[src/rtl/sd_ring_demux.sv]
// Receive-side ring demultiplexer: routes ring packets to the SD data path
// (memory read responses) or the SD register block. It discards packets of
// unknown class and malformed packets, and counts them in a saturating counter.
module sd_ring_demux #(
  parameter int unsigned D_LEN = 9,
  parameter int unsigned R_LEN = 2,
  parameter int unsigned ERR_W = 8
) (
  input  logic             CLK,
  input  logic             RST_N,
  input  logic             I_STB,
  input  logic             I_SOF,
  input  logic [71:0]      I_DATA,
  output logic             I_ACK,
  output logic             O_D_STB,
  output logic             O_D_SOF,
  output logic [71:0]      O_D_DATA,
  input  logic             O_D_ACK,
  output logic             O_R_STB,
  output logic             O_R_SOF,
  output logic [71:0]      O_R_DATA,
  input  logic             O_R_ACK,
  output logic [ERR_W-1:0] ERR_CNT
);

  localparam int unsigned CntW = $clog2(D_LEN + 1);
  localparam int unsigned SumW = ERR_W + 1;

  typedef enum logic [1:0] {StIdle, StDFwd, StRFwd, StDrop} state_e;
  typedef enum logic [1:0] {TgtDrop, TgtD, TgtR} tgt_e;

  state_e            state_q, state_d;
  logic [CntW-1:0]   cnt_q, cnt_d;
  logic [ERR_W-1:0]  err_q, err_d;
  logic [SumW-1:0]   err_sum;
  tgt_e              tgt;
  logic              d_free, r_free;
  logic              acc_d, acc_r;
  logic              err_orphan, err_trunc, err_class;
  logic              d_stb_d, r_stb_d;

  assign ERR_CNT = err_q;

  // Word routing and input handshake: a header chooses its own target, any
  // other word follows the packet in progress.
  always_comb begin
    d_free = !O_D_STB | O_D_ACK;
    r_free = !O_R_STB | O_R_ACK;
    tgt    = TgtDrop;
    if (I_SOF) begin
      unique case (I_DATA[71:70])
        2'b00:   tgt = TgtD;
        2'b01:   tgt = TgtR;
        default: tgt = TgtDrop;
      endcase
    end else begin
      unique case (state_q)
        StDFwd:  tgt = TgtD;
        StRFwd:  tgt = TgtR;
        default: tgt = TgtDrop;
      endcase
    end
    unique case (tgt)
      TgtD:    I_ACK = I_STB & d_free;
      TgtR:    I_ACK = I_STB & r_free;
      default: I_ACK = I_STB;
    endcase
    acc_d = I_ACK & (tgt == TgtD);
    acc_r = I_ACK & (tgt == TgtR);
  end

  // Packet FSM next state, remaining-word counter and error accounting.
  always_comb begin
    state_d    = state_q;
    cnt_d      = cnt_q;
    err_orphan = 1'b0;
    err_trunc  = 1'b0;
    err_class  = 1'b0;
    if (I_ACK) begin
      if (I_SOF) begin
        // A header inside an unfinished packet truncates it.
        err_trunc = (state_q != StIdle);
        unique case (I_DATA[71:70])
          2'b00: begin
            state_d = StDFwd;
            cnt_d   = CntW'(D_LEN - 1);
          end
          2'b01: begin
            state_d = StRFwd;
            cnt_d   = CntW'(R_LEN - 1);
          end
          default: begin
            state_d   = StDrop;
            cnt_d     = CntW'(D_LEN - 1);
            err_class = 1'b1;
          end
        endcase
      end else if (state_q == StIdle) begin
        err_orphan = 1'b1;
      end else if (cnt_q == CntW'(1)) begin
        state_d = StIdle;
        cnt_d   = '0;
      end else begin
        cnt_d = cnt_q - CntW'(1);
      end
    end
    // Truncation and a bad-class header can land in the same cycle, so up to 2.
    err_sum = {1'b0, err_q} + SumW'(err_orphan) + SumW'(err_trunc) + SumW'(err_class);
    err_d   = err_sum[ERR_W] ? '1 : err_sum[ERR_W-1:0];
    d_stb_d = acc_d | (O_D_STB & !O_D_ACK);
    r_stb_d = acc_r | (O_R_STB & !O_R_ACK);
  end

  // Control state and output valid/header flags.
  always_ff @(posedge CLK or negedge RST_N) begin
    if (!RST_N) begin
      state_q <= StIdle;
      cnt_q   <= '0;
      err_q   <= '0;
      O_D_STB <= 1'b0;
      O_R_STB <= 1'b0;
      O_D_SOF <= 1'b0;
      O_R_SOF <= 1'b0;
    end else begin
      state_q <= state_d;
      cnt_q   <= cnt_d;
      err_q   <= err_d;
      O_D_STB <= d_stb_d;
      O_R_STB <= r_stb_d;
      if (acc_d) O_D_SOF <= I_SOF;
      if (acc_r) O_R_SOF <= I_SOF;
    end
  end

  // Output data registers; qualified by STB so they need no reset.
  always_ff @(posedge CLK) begin
    if (acc_d) O_D_DATA <= I_DATA;
    if (acc_r) O_R_DATA <= I_DATA;
  end

endmodule

[config.mk]
export PLATFORM = asap7
export DESIGN_NAME = sd_ring_demux
export DESIGN_NICKNAME = d
export VERILOG_FILES = /design/src/rtl/sd_ring_demux.sv
export SDC_FILE = /design/constraint.sdc
export NUM_CORES = 1
export LEC_CHECK = 0
export BUFFER_PORTS_ARGS = -buffer_cell BUFx4_ASAP7_75t_R
export CORE_ASPECT_RATIO = 1.25
export CORE_MARGIN = 2
export CORE_UTILIZATION = 53
export CORNER = BC
export DETAILED_ROUTE_END_ITERATION = 8
export PLACE_DENSITY = 0.82
export SYNTH_ARGS = -nofsm -noshare
export SYNTH_HDL_FRONTEND = slang
export SYNTH_SLANG_ARGS = --single-unit
[constraint.sdc]
# times in ps, capacitances in fF
create_clock -name CLK -period 550 [get_ports CLK]
set_input_delay 55 -clock CLK [delete_from_list [all_inputs] [get_ports CLK]]
set_output_delay 55 -clock CLK [all_outputs]
set_load 2 [all_outputs]
After elaboration in Yosys (flattened, before gate mapping)
Cells that the tools add are included.
W data, S select, Z words.
{"block": "op_classes", "bitwise": 10, "shift": 0, "mul": 0, "magnitude_cmp": 0, "reduce_logical": 11, "div_mod_pow": 0, "n_mux": 21, "n_eq_ne": 7, "addsub": 4}
{"operator": "$add A9 B1 Y9", "count": 2}
{"operator": "$mux W4", "count": 4}
{"operator": "$pmux W2 S2", "count": 3}
{"operator": "$add A8 B1 Y9", "count": 1}
{"operator": "$mux W1", "count": 8}
{"operator": "$mux W2", "count": 4}
{"operator": "$mux W8", "count": 1}
{"operator": "$and A1 B1 Y1", "count": 6}
{"operator": "$eq A2 B1 Y1 const B", "count": 3}
{"operator": "$eq A2 B2 Y1 const B", "count": 2}
{"operator": "$eq A4 B1 Y1 const B", "count": 1}
{"operator": "$logic_not A1 Y1", "count": 4}
{"operator": "$logic_not A2 Y1", "count": 2}
{"operator": "$or A1 B1 Y1", "count": 4}
{"operator": "$reduce_bool A2 Y1", "count": 2}
{"operator": "$sub A4 B1 Y4 const B", "count": 1}
{"operator": "$reduce_and A3 Y1", "count": 1}
{"operator": "$ne A2 B2 Y1 const B", "count": 1}
{"operator": "$pmux W1 S2", "count": 1}
{"operator": "$reduce_and A2 Y1", "count": 1}
{"operator": "$reduce_or A2 Y1", "count": 1}
{"block": "word_totals", "input_bits": 78, "mem_count": 0, "ff_bits": 162, "rom_bits": 0, "word_cells": 62, "latch_bits": 0, "ram_bits": 0, "out_inout_bits": 157}

Depth between registers and ports, before layout
Gate-level depths: netlist of the first run.
{"block": "depth", "ltp_word": 10, "depth_mapped": 16, "mapped_depth_nobuf": 14}

Worst setup path before layout of the first run
OpenSTA, ideal clock, no wires.
{"block": "synth_timing", "kind": "flip-flop to flip-flop", "start": "register state_q[1]", "end": "register err_q[2], in the netlist ERR_CNT[2]", "setup_slack_ps": 131.6, "required_ps": 535.4, "arrival_ps": 403.8, "setup_time_ps": 14.6, "path_stages_with_launch": 17, "period_less_slack_ps": 418.4, "path_cell_list": "DFFASRHQNx1 INVx1 OR3x1 AO21x1 BUFx6f BUFx2 AND5x1 INVx1 FAx1 NAND2x1 OR5x1 FAx1 INVx1 OR3x1 OR4x1 NOR2x1 OR2x2"}
{"block": "synth_between", "elab_chain_len": 10}
{"item": "start: declaration", "line_no": "32", "rtl": "state_e state_q, state_d;"}
{"item": "start signal: assignment", "line_no": "117", "rtl": "state_q <= StIdle;"}
{"item": "start signal: assignment", "line_no": "125", "rtl": "state_q <= state_d;"}
{"item": "$eq A2 B2 Y1 or $eq A2 B1 Y1 (tied branches)", "line_no": "57", "rtl": "unique case (state_q)"}
{"item": "$pmux W2 S2", "line_no": "57"}
{"item": "$mux W2", "line_no": "50", "rtl": "if (I_SOF) begin"}
{"item": "$eq A2 B2 Y1 or $eq A2 B1 Y1 (tied branches)", "line_no": "63", "rtl": "unique case (tgt)"}
{"item": "$pmux W1 S2", "line_no": "63"}
{"item": "$mux W1", "line_no": "79", "rtl": "if (I_ACK) begin"}
{"item": "$add A8 B1 Y9", "line_no": "108", "rtl": "err_sum = {1'b0, err_q} + SumW'(err_orphan) + SumW'(err_trunc) + SumW'(err_class);"}
{"item": "$add A9 B1 Y9", "line_no": "108"}
{"item": "$add A9 B1 Y9 (*)", "line_no": "108"}
{"item": "$mux W8 (*)", "line_no": "109", "rtl": "err_d = err_sum[ERR_W] ? '1 : err_sum[ERR_W-1:0];"}
{"item": "via err_d[2]", "line_no": "34", "rtl": "logic [ERR_W-1:0] err_q, err_d;"}
{"item": "end signal: assignment", "line_no": "127", "rtl": "err_q <= err_d;"}
{"item": "end: declaration", "line_no": "34"}
The timed path passes the listed nets; every way through them passes the cells marked *.
A chain may end at the register's enable or synchronous reset.

Final worst setup path of the first run
Same ends and word-level chain as after synthesis.

==> key figures, run 1 <==
Global routing
  • Total gr overflow: 0
  • Global-route wire length before repair: 3640 um
  • Vias in the first global route: 6638
  • Largest net degree at the start of global routing: 88
  • GRT Overall Usage: under 10%

Route
  • Via count: 7044
  • Final ANT Viol Nets: 0
  • WL/cell: 2.16 um
  • DRC: 0
  • First drt pass iteration count: 4
  • Final WL: between 2000 and 2500 um
  • DR vias/cell: 6.44
  • Initial drt markers: 208

STA
  • Achievable Freq: 2.37 GHz
  • Setup ws final: 128 ps
  • Slew Limit Headroom: 20.2%
  • Worst-Margin Slew: around 260 ps
  • Clock Skews: 4.54 ps
  • TNS Setup: 0 ps
  • RSZ-0062 raised after global routing: false
  • Finish-stage setup viols: 0
  • Hold violation total from the final report: 0
  • Worst Hold Slack: 5.23 ps
  • Final period utilization: 76.7%
  • Max-slew violation count: 0
  • Minimum clock period: 422 ps

Clocking
  • CTS H-tree depth: 4
  • Resized Gates After CTS: 0
  • CTS Buf Count: 17
  • Clock buffer depth: 2
  • Hold_buf cts: 1
  • Worst-path clk slew: 14 ps
  • CTS root buffer: BUFx4
  • Clk sinks: 162
  • Skew-Pair Late Insertion Delay: 63 ps
  • Postcts setup bufs: 0
  • CTS tree: done

Synthesis
  • Adder-cell share of the synthesized area: less than 1%
  • Synthesized flop and latch total: 162
  • Largest family of logic cells by synthesized area: simple AND/OR/NAND/NOR gates
  • Cells after synthesis: between 700 and 800
  • Top cell type's share of synthesized area: 42.9%
  • Count leader, synth: INVx1
  • Simple-gate area share of the yosys netlist: 18.4%
  • Most instantiated cells after synthesis: INVx1, DFFHQNx1, NAND2x1
  • Synth Cell Area: 98.0 um2
  • Compound-Gate Fraction of Synth Area: 18.1%
  • Xor/xnor cell area share of the yosys netlist: 0.327%
  • Post-synth top area cell: DFFHQNx1
  • Synth async-reset ratio: 11.1%
  • YS warnings: 1
  • Syn avg cell area: 0.131 um2
  • Dominant cells by area after synthesis: DFFHQNx1, AND4x1, OA21x2
  • Distinct cells, synth: 32
  • Top FF cell, synth: DFFHQNx1
  • Post-synthesis sequential area ratio: 49.8%

Place
  • Gp weighted congestion: 0.563
  • I/O Buffers: 234
  • Place WS: 98.3 ps
  • DP HPWL: 1740 um
  • Dpl cells: 1061

Worst setup path
  • Critical Path AT: 470 ps
  • Setup crit end kind: register
  • Critical path required time: 599 ps
  • Slowest-stage cell, CP: DFFASRHQNx1
  • Worst-path fanout max: 7
  • Crit-path cells: NOR2x1 -> AO32x1 -> NAND2x1 -> AND5x1 -> INVx1 -> FAx1 -> NAND2x1 -> OR5x1 -> FAx1 -> INVx1 -> OR3x1 -> OR4x1 -> NOR2x1 -> OR2x2
  • CP Launch Type: register
  • CP Class: reg -> reg
  • Critical Path Max Stage Delay: 57 ps

Job
  • Max Cap Violations: 0

Layout
  • Non-filler cells, final: 1094
  • Fin nets: 1051
  • Synthesis-to-finish area growth: 30.8%
  • Antenna Diode Count: 0
  • Share of layout cells above drive strength 1: 43.2%

Status
  • Status: complete, no violations

Floorplanning
  • Core area: roughly 180 um2
  • Chip height: around 19 um
  • Die width: 16.2 um
  • Die area: 310 um2
  • # IOs: 235
  • Number of core rows: 55
  • Initial core utilization: 54.5%

Power
  • Worst vdd ir: 4350 uV
  • Leak pwr: 78.2 nW
  • Pwr dens: 18300 nW/um2

Hold path
  • Worst hold path class: in -> async
area by class of cell:
| class | instances | area (um2) |
|---|---|---|
| clock buffers | 25 | 5.82 |
| multi-input cells | 364 | 36.5 |
| tie cells | 18 | 0.787 |
| repair buffers | 241 | 24.5 |
| well taps | 110 | 3.21 |
| fillers | 900 | 51.5 |
| inverters | 167 | 7.33 |
| flip-flops and latches | 162 | 48.8 |
| clock inverters | 7 | 1.21 |
layout by cell type (no fill, tap or decap), types with 4 or more instances in the layout:
| master | count |
|---|---|
| BUFx24 | 5 |
| OR2x2 | 6 |
| INVx1 | 166 |
| AO21x1 | 18 |
| AO21x2 | 62 |
| BUFx3 | 5 |
| DFFASRHQNx1 | 18 |
| OAI22x1 | 4 |
| NAND2x1 | 85 |
| BUFx4 | 235 |
| OA21x2 | 75 |
| BUFx10 | 16 |
| TIEHIx1 | 18 |
| AND4x1 | 76 |
| OAI21x1 | 4 |
| DFFHQNx1 | 144 |
| AOI21x1 | 4 |
| NOR2x1 | 4 |
| OR3x1 | 6 |
logic make-up after synthesis:
kind of cell    count (synthesis)
flops                         162
compound gates                171
simple gates                  189
xor+xnor                        2
other cells                     1
fa+ha+maj                       2
buf+inv                       219
layer usage:
layer	wire, um	share of wire [%]	global-route usage (%)
M7	0	0	0
M6	0	0	0
M5	189	8.0	4.54
M4	312	13	5.49
M3	1010	43	16.4
M2	854	36	19.2
worst paths after layout:
path / endpoint / from / cells after the start / slack (ps)
worst max-delay path: ERR_CNT[2] / state_q[1] / 14 / 128
worst min-delay path: O_D_STB / RST_N / 2 / 5
worst max register to register: ERR_CNT[2] / state_q[1] / 14 / 128
worst min register to register: O_R_DATA[0] / O_R_DATA[0] / 1 / 36
max in group asynchronous: cnt_q[3] / RST_N / 2 / 526
min in group CLK: O_D_DATA[9] / I_DATA[9] / 2 / 11
power by group:
part,switching (mW),leakage [nW],internal (mW)
registers,0.108,23.7,0.783
logic,0.391,48.2,0.555
clock network,0.192,6.31,0.312
critical path: cells and delay by family, from the launching register on:
kind,cells,cell delay (ps)
flip-flops,1,57
AND/OR/NAND/NOR,9,225
adder cells (fa/ha/maj),2,75
buffers and inverters,2,19
AO/OA/AOI/OAI,1,29
per-stage QoR:
step           utilization [%]  power (mW)  instance area (um2)
2_1_floorplan                -        1.46                 98.7
3_3_place_gp              67.4        1.85                  121
3_5_place_dp              67.4        1.86                  121
4_1_cts                   71.4        2.36                  128
5_1_grt                   71.4        2.41                  128
6_report                  71.4        2.34                  128
flip-flops by register name, summed over array words and instances, names as in the netlist:
signal,count
state_q,2
ERR_CNT,8
O_D_STB,1
O_D_SOF,1
O_R_DATA,72
O_R_STB,1
cnt_q,4
O_D_DATA,72
O_R_SOF,1
No activity file was read; power rests on OpenSTA's default activity.
==> inputs of run 2 (changes only) <==
- ABC_AREA: not set -> 1
- CORE_UTILIZATION: 53 -> 48
- PLACE_DENSITY: 0.82 -> 0.78
- clock period: 550 -> 380 ps (I/O delays scaled with it)
==> key figures, run 2 <==
Synthesis
  • YS warnings: 1 (unchanged)
  • Syn avg cell area: 0.123 um2 (-6.6%)
  • Most instantiated cells after synthesis: NAND2x1, INVx1, DFFHQNx1
  • Compound-Gate Fraction of Synth Area: 9.80% (-8.3 points)
  • Adder-cell share of the synthesized area: 0.407% (-0.0097 points)
  • Top cell type's share of synthesized area: 41.9% (-1.0 points)
  • Simple-gate area share of the yosys netlist: 29.6% (+11 points)
  • Distinct cells, synth: 28 (-13%)
  • Xor/xnor cell area share of the yosys netlist: 0.320% (-0.0076 points)
  • Post-synth top area cell: DFFHQNx1
  • Top FF cell, synth: DFFHQNx1
  • Synth Cell Area: 100 um2 (+2.4%)
  • Largest family of logic cells by synthesized area: simple AND/OR/NAND/NOR gates
  • Synth async-reset ratio: 11.1% (unchanged)
  • Dominant cells by area after synthesis: DFFHQNx1, NAND2x1, INVx1
  • Post-synthesis sequential area ratio: 48.7% (-1.2 points)
  • Cells after synthesis: 818 (+9.7%)
  • Synthesized flop and latch total: 162 (unchanged)
  • Count leader, synth: NAND2x1

Route
  • M3 wire len: 1160 um (+15%)
  • Final WL: 2470 um (+4.2%)
  • M4 wire length: 273 um (-13%)
  • WL M2: 859 um (+0.59%)
  • First drt pass iteration count: 4 (unchanged)
  • DR vias/cell: 5.90 (-8.3%)
  • DRC: 0 (unchanged)
  • Initial drt markers: 149 (-28%)
  • Final ANT Viol Nets: 0 (unchanged)
  • Via count: 7473 (+6.1%)
  • WL/cell: 1.95 um (-9.9%)

STA
  • Hold violation total from the final report: 0 (unchanged)
  • Max-slew violation count: 0 (unchanged)
  • Slew Limit Headroom: 43.6% (+23 points)
  • Achievable Freq: 2.84 GHz (+20%)
  • TNS Setup: 0 ps (unchanged)
  • Minimum clock period: 352 ps (-69.6 ps)
  • Worst-Margin Slew: 180 ps (-74.8 ps)
  • RSZ-0062 raised after global routing: false
  • Setup ws final: 27.9 ps (-100 ps)
  • Finish-stage setup viols: 0 (unchanged)
  • Clock Skews: 3.64 ps (-0.900 ps)
  • Final period utilization: 92.7% (+16 points)

Floorplanning
  • # IOs: 235 (unchanged)
  • Die area: 341 um2 (+10%)
  • Core area: 205 um2 (+14%)
  • Initial core utilization: 49.0% (-5.5 points)
  • Number of core rows: 59 (+7.3%)
  • Die width: 16.9 um (+4.8%)
  • Chip height: 20.2 um (+5.0%)

Global routing
  • Global-route wire length before repair: 3770 um (+3.5%)
  • Vias in the first global route: 7076 (+6.6%)
  • GRT Overall Usage: 8.70% (-0.48 points)
  • Largest net degree at the start of global routing: 76 (-14%)
  • Total gr overflow: 0 (unchanged)
  • GRT busiest layer: M3
  • GR Util M3: 17.5% (+1.1 points)
  • M2 usage: 17.4% (-1.8 points)
  • GRT M4 Usage: 3.99% (-1.5 points)

Layout
  • Most frequent cells in the layout: BUFx4, NAND2x1, INVx1, DFFHQNx1, AO21x1
  • Share of layout cells above drive strength 1: 32.1% (-11 points)
  • Fin nets: 1215 (+16%)
  • Commonest non-fill, non-tap cell in the layout: BUFx4
  • Antenna Diode Count: 0 (unchanged)
  • Synthesis-to-finish area growth: 37.9%

Worst setup path
  • Critical Path Max Stage Delay: 50 ps (-6 ps)
  • Worst-path fanout max: 5 (-2)
  • Crit-path cells: INVx1 -> AND3x2 -> INVx1 -> AOI21x1 -> NOR2x2 -> NAND2x1 -> FAx1 -> INVx1 -> NOR2x1 -> INVx1 -> FAx1 -> NAND2x1 -> NOR2x1 -> BUFx3 -> NAND2x1 -> OAI21x1
  • Cell family with most CP delay: simple AND/OR/NAND/NOR gates
  • CP Launch Type: register
  • Slowest-stage cell, CP: DFFASRHQNx1
  • Critical Path AT: 406 ps (-64 ps)
  • CP most frequent cell: INVx1
  • CP Class: reg -> reg
  • Setup crit end kind: register
  • Critical path buffers and inverters: 5 (+3)
  • Critical path required time: 434 ps (-164 ps)

Place
  • DP HPWL: 1780 um (+2.6%)
  • Gp weighted congestion: 0.563 (-0.11%)
  • I/O Buffers: 234 (unchanged)
  • Place WS: 22.8 ps (-75.5 ps)

Clocking
  • CTS tree: done
  • CTS root buffer: BUFx4
  • Clk sinks: 162 (unchanged)
  • Worst-path clk slew: 15 ps (about the same)
  • Skew-Pair Late Insertion Delay: 62 ps (about the same)
  • Clock buffer depth: 2 (unchanged)
  • CTS H-tree depth: 4 (unchanged)
  • CTS Buf Count: 17 (unchanged)

Power
  • Worst vdd ir: 6170 uV (+42%)
  • Pwr dens: 22400 nW/um2 (+22%)
  • Leak pwr: 84.4 nW (+8.0%)

Status
  • Status: complete, no violations

Job
  • Max Cap Violations: 0 (unchanged)

Hold path
  • Worst hold path class: in -> reg
==> run 2: cell types whose count changed after synthesis, moves of 6 or more <==
cell     delta
AO21x2     -60
AND4x1     -74
BUFx6f      +6
INVx1       +7
NAND2x1   +144
BUFx12f     -7
NOR2x1      +9
OAI21x1    +11
AND3x1     +75
OA21x2     -73
AO21x1     +62
BUFx2      -13
==> run 2: per-stage QoR <==
stage	instance area, um2	total power, mW	utilization (%)	hold slack [ps]	std cells
floorplan	101	1.89	-	21.1	835
global placement	126	2.41	61.7	44.6	1159
detailed placement	126	2.42	61.7	44.6	1159
CTS	138	3.12	67.6	3.93	1266
global route	138	3.19	67.6	2.20	1266
finish	138	3.09	67.6	5.41	1266
==> run 2: power by group <==
part / leakage, nW / switching (mW) / total [mW] / internal, mW
registers: 24.7 / 0.0799 / 1.14 / 1.06
clock network: 5.88 / 0.276 / 0.691 / 0.415
logic: 53.8 / 0.623 / 1.27 / 0.642
total: 84.4 / 0.979 / 3.09 / 2.11
==> run 2: layout make-up <==
class	count	area, um2
clock inverter	9	1.33
tie	18	0.787
clock buffer	23	5.31
fill	1104	66.4
inverter	174	7.65
multi-input combinational	442	40.3
tap	118	3.44
sequential	162	48.8
timing repair buffer	320	30.7
==> run 2: tightest hold or removal path, delay by kind of cell <==
| family | cells | cell delay (ps) |
|---|---|---|
| AND/OR/NAND/NOR | 2 | 14 |
| buffers and inverters | 2 | 28 |
==> run 2: what timing repair did <==
item	4_1_cts	5_1_grt
hold buffers	75	0
setup endpoints to repair	0	0
setup buffers	0	0
resized for setup	0	0
endpoints found under the hold margin	91	0
==> run 2: kinds of logic after synthesis <==
kind of cell | after synthesis
xor+xnor | 2
other cells | 1
buf+inv | 213
flops | 162
compound gates | 105
fa+ha+maj | 2
simple gates | 333
==> run 2: metal layers <==
layer | up-vias | part of all wire (%)
M2 | 3818 | 35
M3 | 446 | 47
M5 | 0 | 6.9
M4 | 152 | 11
M6 | 0 | 0
M1 | 3057 | -
M7 | - | 0
==> run 2: final timing paths <==
path	startpoint	to	slack (ps)	cells past startpoint
worst min-delay path	I_DATA[29]	O_R_DATA[29]	5	4
worst max-delay path	state_q[1]	ERR_CNT[5]	28	16
worst min register to register	O_D_DATA[25]	O_D_DATA[25]	45	2
max in group asynchronous	RST_N	ERR_CNT[7]	352	3
min in group asynchronous	RST_N	ERR_CNT[3]	10	3
worst max register to register	state_q[1]	ERR_CNT[5]	28	16
==> inputs of run 3 (changes only) <==
- HOLD_SLACK_MARGIN: not set -> 12.0
==> key figures, run 3 (synthesis results as in run 2) <==
Status
  • Status: complete, no violations

Global routing
  • Largest net degree at the start of global routing: 76 (unchanged)
  • Global-route wire length before repair: 3920 um (+3.9%)
  • Vias in the first global route: 7483 (+5.8%)
  • Total gr overflow: 0 (unchanged)
  • GRT Overall Usage: 8.98% (+0.28 points)

Worst setup path
  • CP most frequent cell: INVx1
  • Worst-path fanout max: 5 (unchanged)
  • Cell family with most CP delay: simple AND/OR/NAND/NOR gates
  • Critical path required time: 434 ps (about the same)
  • Setup crit end kind: register
  • CP Class: reg -> reg
  • Crit-path cells: INVx1 -> AND3x2 -> INVx1 -> AOI21x1 -> NOR2x2 -> NAND2x1 -> FAx1 -> INVx1 -> NOR2x1 -> INVx1 -> FAx1 -> NAND2x1 -> NOR2x1 -> BUFx3 -> NAND2x1 -> OAI21x1
  • Critical Path Max Stage Delay: 50 ps (about the same)
  • Critical path buffers and inverters: 5 (unchanged)
  • Critical Path AT: 406 ps (about the same)
  • CP Launch Type: register
  • Worst setup startpoint: state_q[1]
  • RR Startpoint: state_q[1]
  • Slowest-stage cell, CP: DFFASRHQNx1

STA
  • Achievable Freq: 2.84 GHz (about the same)
  • Slew Limit Headroom: 46.0% (+2.4 points)
  • Worst-Margin Slew: 173 ps (-7.60 ps)
  • Finish-stage setup viols: 0 (unchanged)
  • Minimum clock period: 352 ps (-0.186 ps)
  • Clock Skews: 3.61 ps (-0.0257 ps)
  • RSZ-0062 raised after global routing: false
  • Hold violation total from the final report: 0 (unchanged)
  • TNS Setup: 0 ps (unchanged)
  • Final period utilization: 92.6% (about the same)
  • Max-slew violation count: 0 (unchanged)

Floorplanning
  • Number of core rows: 59 (unchanged)
  • Initial core utilization: 49.0% (unchanged)
  • Chip height: 20.2 um (unchanged)
  • Die area: 341 um2 (unchanged)
  • # IOs: 235 (unchanged)
  • Core area: 205 um2 (unchanged)
  • Die width: 16.9 um (unchanged)

Route
  • Via count: 7973 (+6.7%)
  • DR vias/cell: 5.91 (about the same)
  • WL/cell: 1.90 um (-2.5%)
  • Final ANT Viol Nets: 0 (unchanged)
  • Final WL: 2560 um (+3.9%)
  • DRC: 0 (unchanged)
  • Initial drt markers: 138 (-7.4%)
  • First drt pass iteration count: 4 (unchanged)

Clocking
  • CTS H-tree depth: 4 (unchanged)
  • CTS Buf Count: 17 (unchanged)
  • Worst-path clk slew: 15 ps (about the same)
  • Skew-Pair Late Insertion Delay: 62 ps (about the same)
  • Resized Gates After CTS: 0 (unchanged)
  • Clock buffer depth: 2 (unchanged)
  • Clk sinks: 162 (unchanged)
  • CTS root buffer: BUFx4
  • CTS tree: done

Layout
  • Antenna Diode Count: 0 (unchanged)
  • Commonest non-fill, non-tap cell in the layout: BUFx4
  • Share of layout cells above drive strength 1: 36.7% (+4.6 points)
  • Synthesis-to-finish area growth: 44.0%
  • # fillers: 1036 (-6.2%)
  • Most frequent cells in the layout: BUFx4, NAND2x1, INVx1, BUFx2, DFFHQNx1
  • Register area: 48.8 um2 (unchanged)
  • Multi-input gate area: 40.3 um2 (unchanged)
  • Fin nets: 1299 (+6.9%)

Power
  • Total power: 3.12 mW (+0.75%)
  • Leak pwr: 88.1 nW (+4.3%)
  • Pwr dens: 21600 nW/um2 (-3.5%)
  • Worst vdd ir: 6030 uV (-2.3%)

Place
  • Gp weighted congestion: 0.563 (unchanged)
  • I/O Buffers: 234 (unchanged)
  • DP HPWL: 1780 um (unchanged)

Job
  • Max Cap Violations: 0 (unchanged)

Hold path
  • Hold_sp: I_DATA[29]
  • Worst hold path class: in -> reg
## run 3: final cells by class
type	count	area share [%]
multi-input combinational	442	27.9
inverter	174	5.30
sequential	162	33.8
tap	118	2.38
timing repair buffer	404	25.5
clock inverter	9	0.918
tie	18	0.545
clock buffer	23	3.67
## run 3: timing repair
item / in CTS / in global routing
setup endpoints to repair: 0 / 0
hold buffers: 152 / 7
setup buffers: 0 / 0
endpoints found under the hold margin: 164 / 7
## run 3: final timing paths
kind | end | slack [ps] | cells past startpoint
max reg2reg | ERR_CNT[5] | 28 | 16
min reg2reg | O_D_DATA[25] | 45 | 2
min in group asynchronous | ERR_CNT[1] | 21 | 4
max in group asynchronous | cnt_q[3] | 339 | 4
max | ERR_CNT[5] | 28 | 16
min | O_D_DATA[29] | 14 | 4
## run 3: tightest hold or removal path, delay by kind of cell
family,cells,cell delay [ps]
buffers and inverters,2,28
and+or+nand+nor,1,11
AOI/OAI and AO/OA,1,12
## run 3: metrics by stage
| step | hold slack (ps) | setup slack, ps | utilization [%] | instances | area [um2] |
|---|---|---|---|---|---|
| after floorplan | 21.1 | 19.2 | - | 835 | 101 |
| after global placement | 44.6 | 25.5 | 61.7 | 1159 | 126 |
| after detailed placement | 44.6 | 22.8 | 61.7 | 1159 | 126 |
| after CTS | 12.8 | 28.9 | 70.3 | 1343 | 144 |
| after global routing | 12.0 | 7.17 | 70.6 | 1350 | 144 |
| final | 14.4 | 28.1 | 70.6 | 1350 | 144 |
## run 3: layer usage
layer / wire length [um] / global-route usage [%] / vias to the layer above / share of wire (%)
M1: - / - / 3225 / -
M2: 874 / 17.9 / 4083 / 34
M3: 1230 / 18.4 / 513 / 48
M4: 290 / 3.83 / 152 / 11
M5: 173 / 3.76 / 0 / 6.7
M6: 0 / 0 / 0 / 0
M7: 0 / 0 / - / 0
## run 3: where the power goes
part	internal (mW)	switching, mW	leakage [nW]
clock	0.415	0.277	5.88
combinational	0.657	0.630	57.5
sequential	1.06	0.0802	24.7
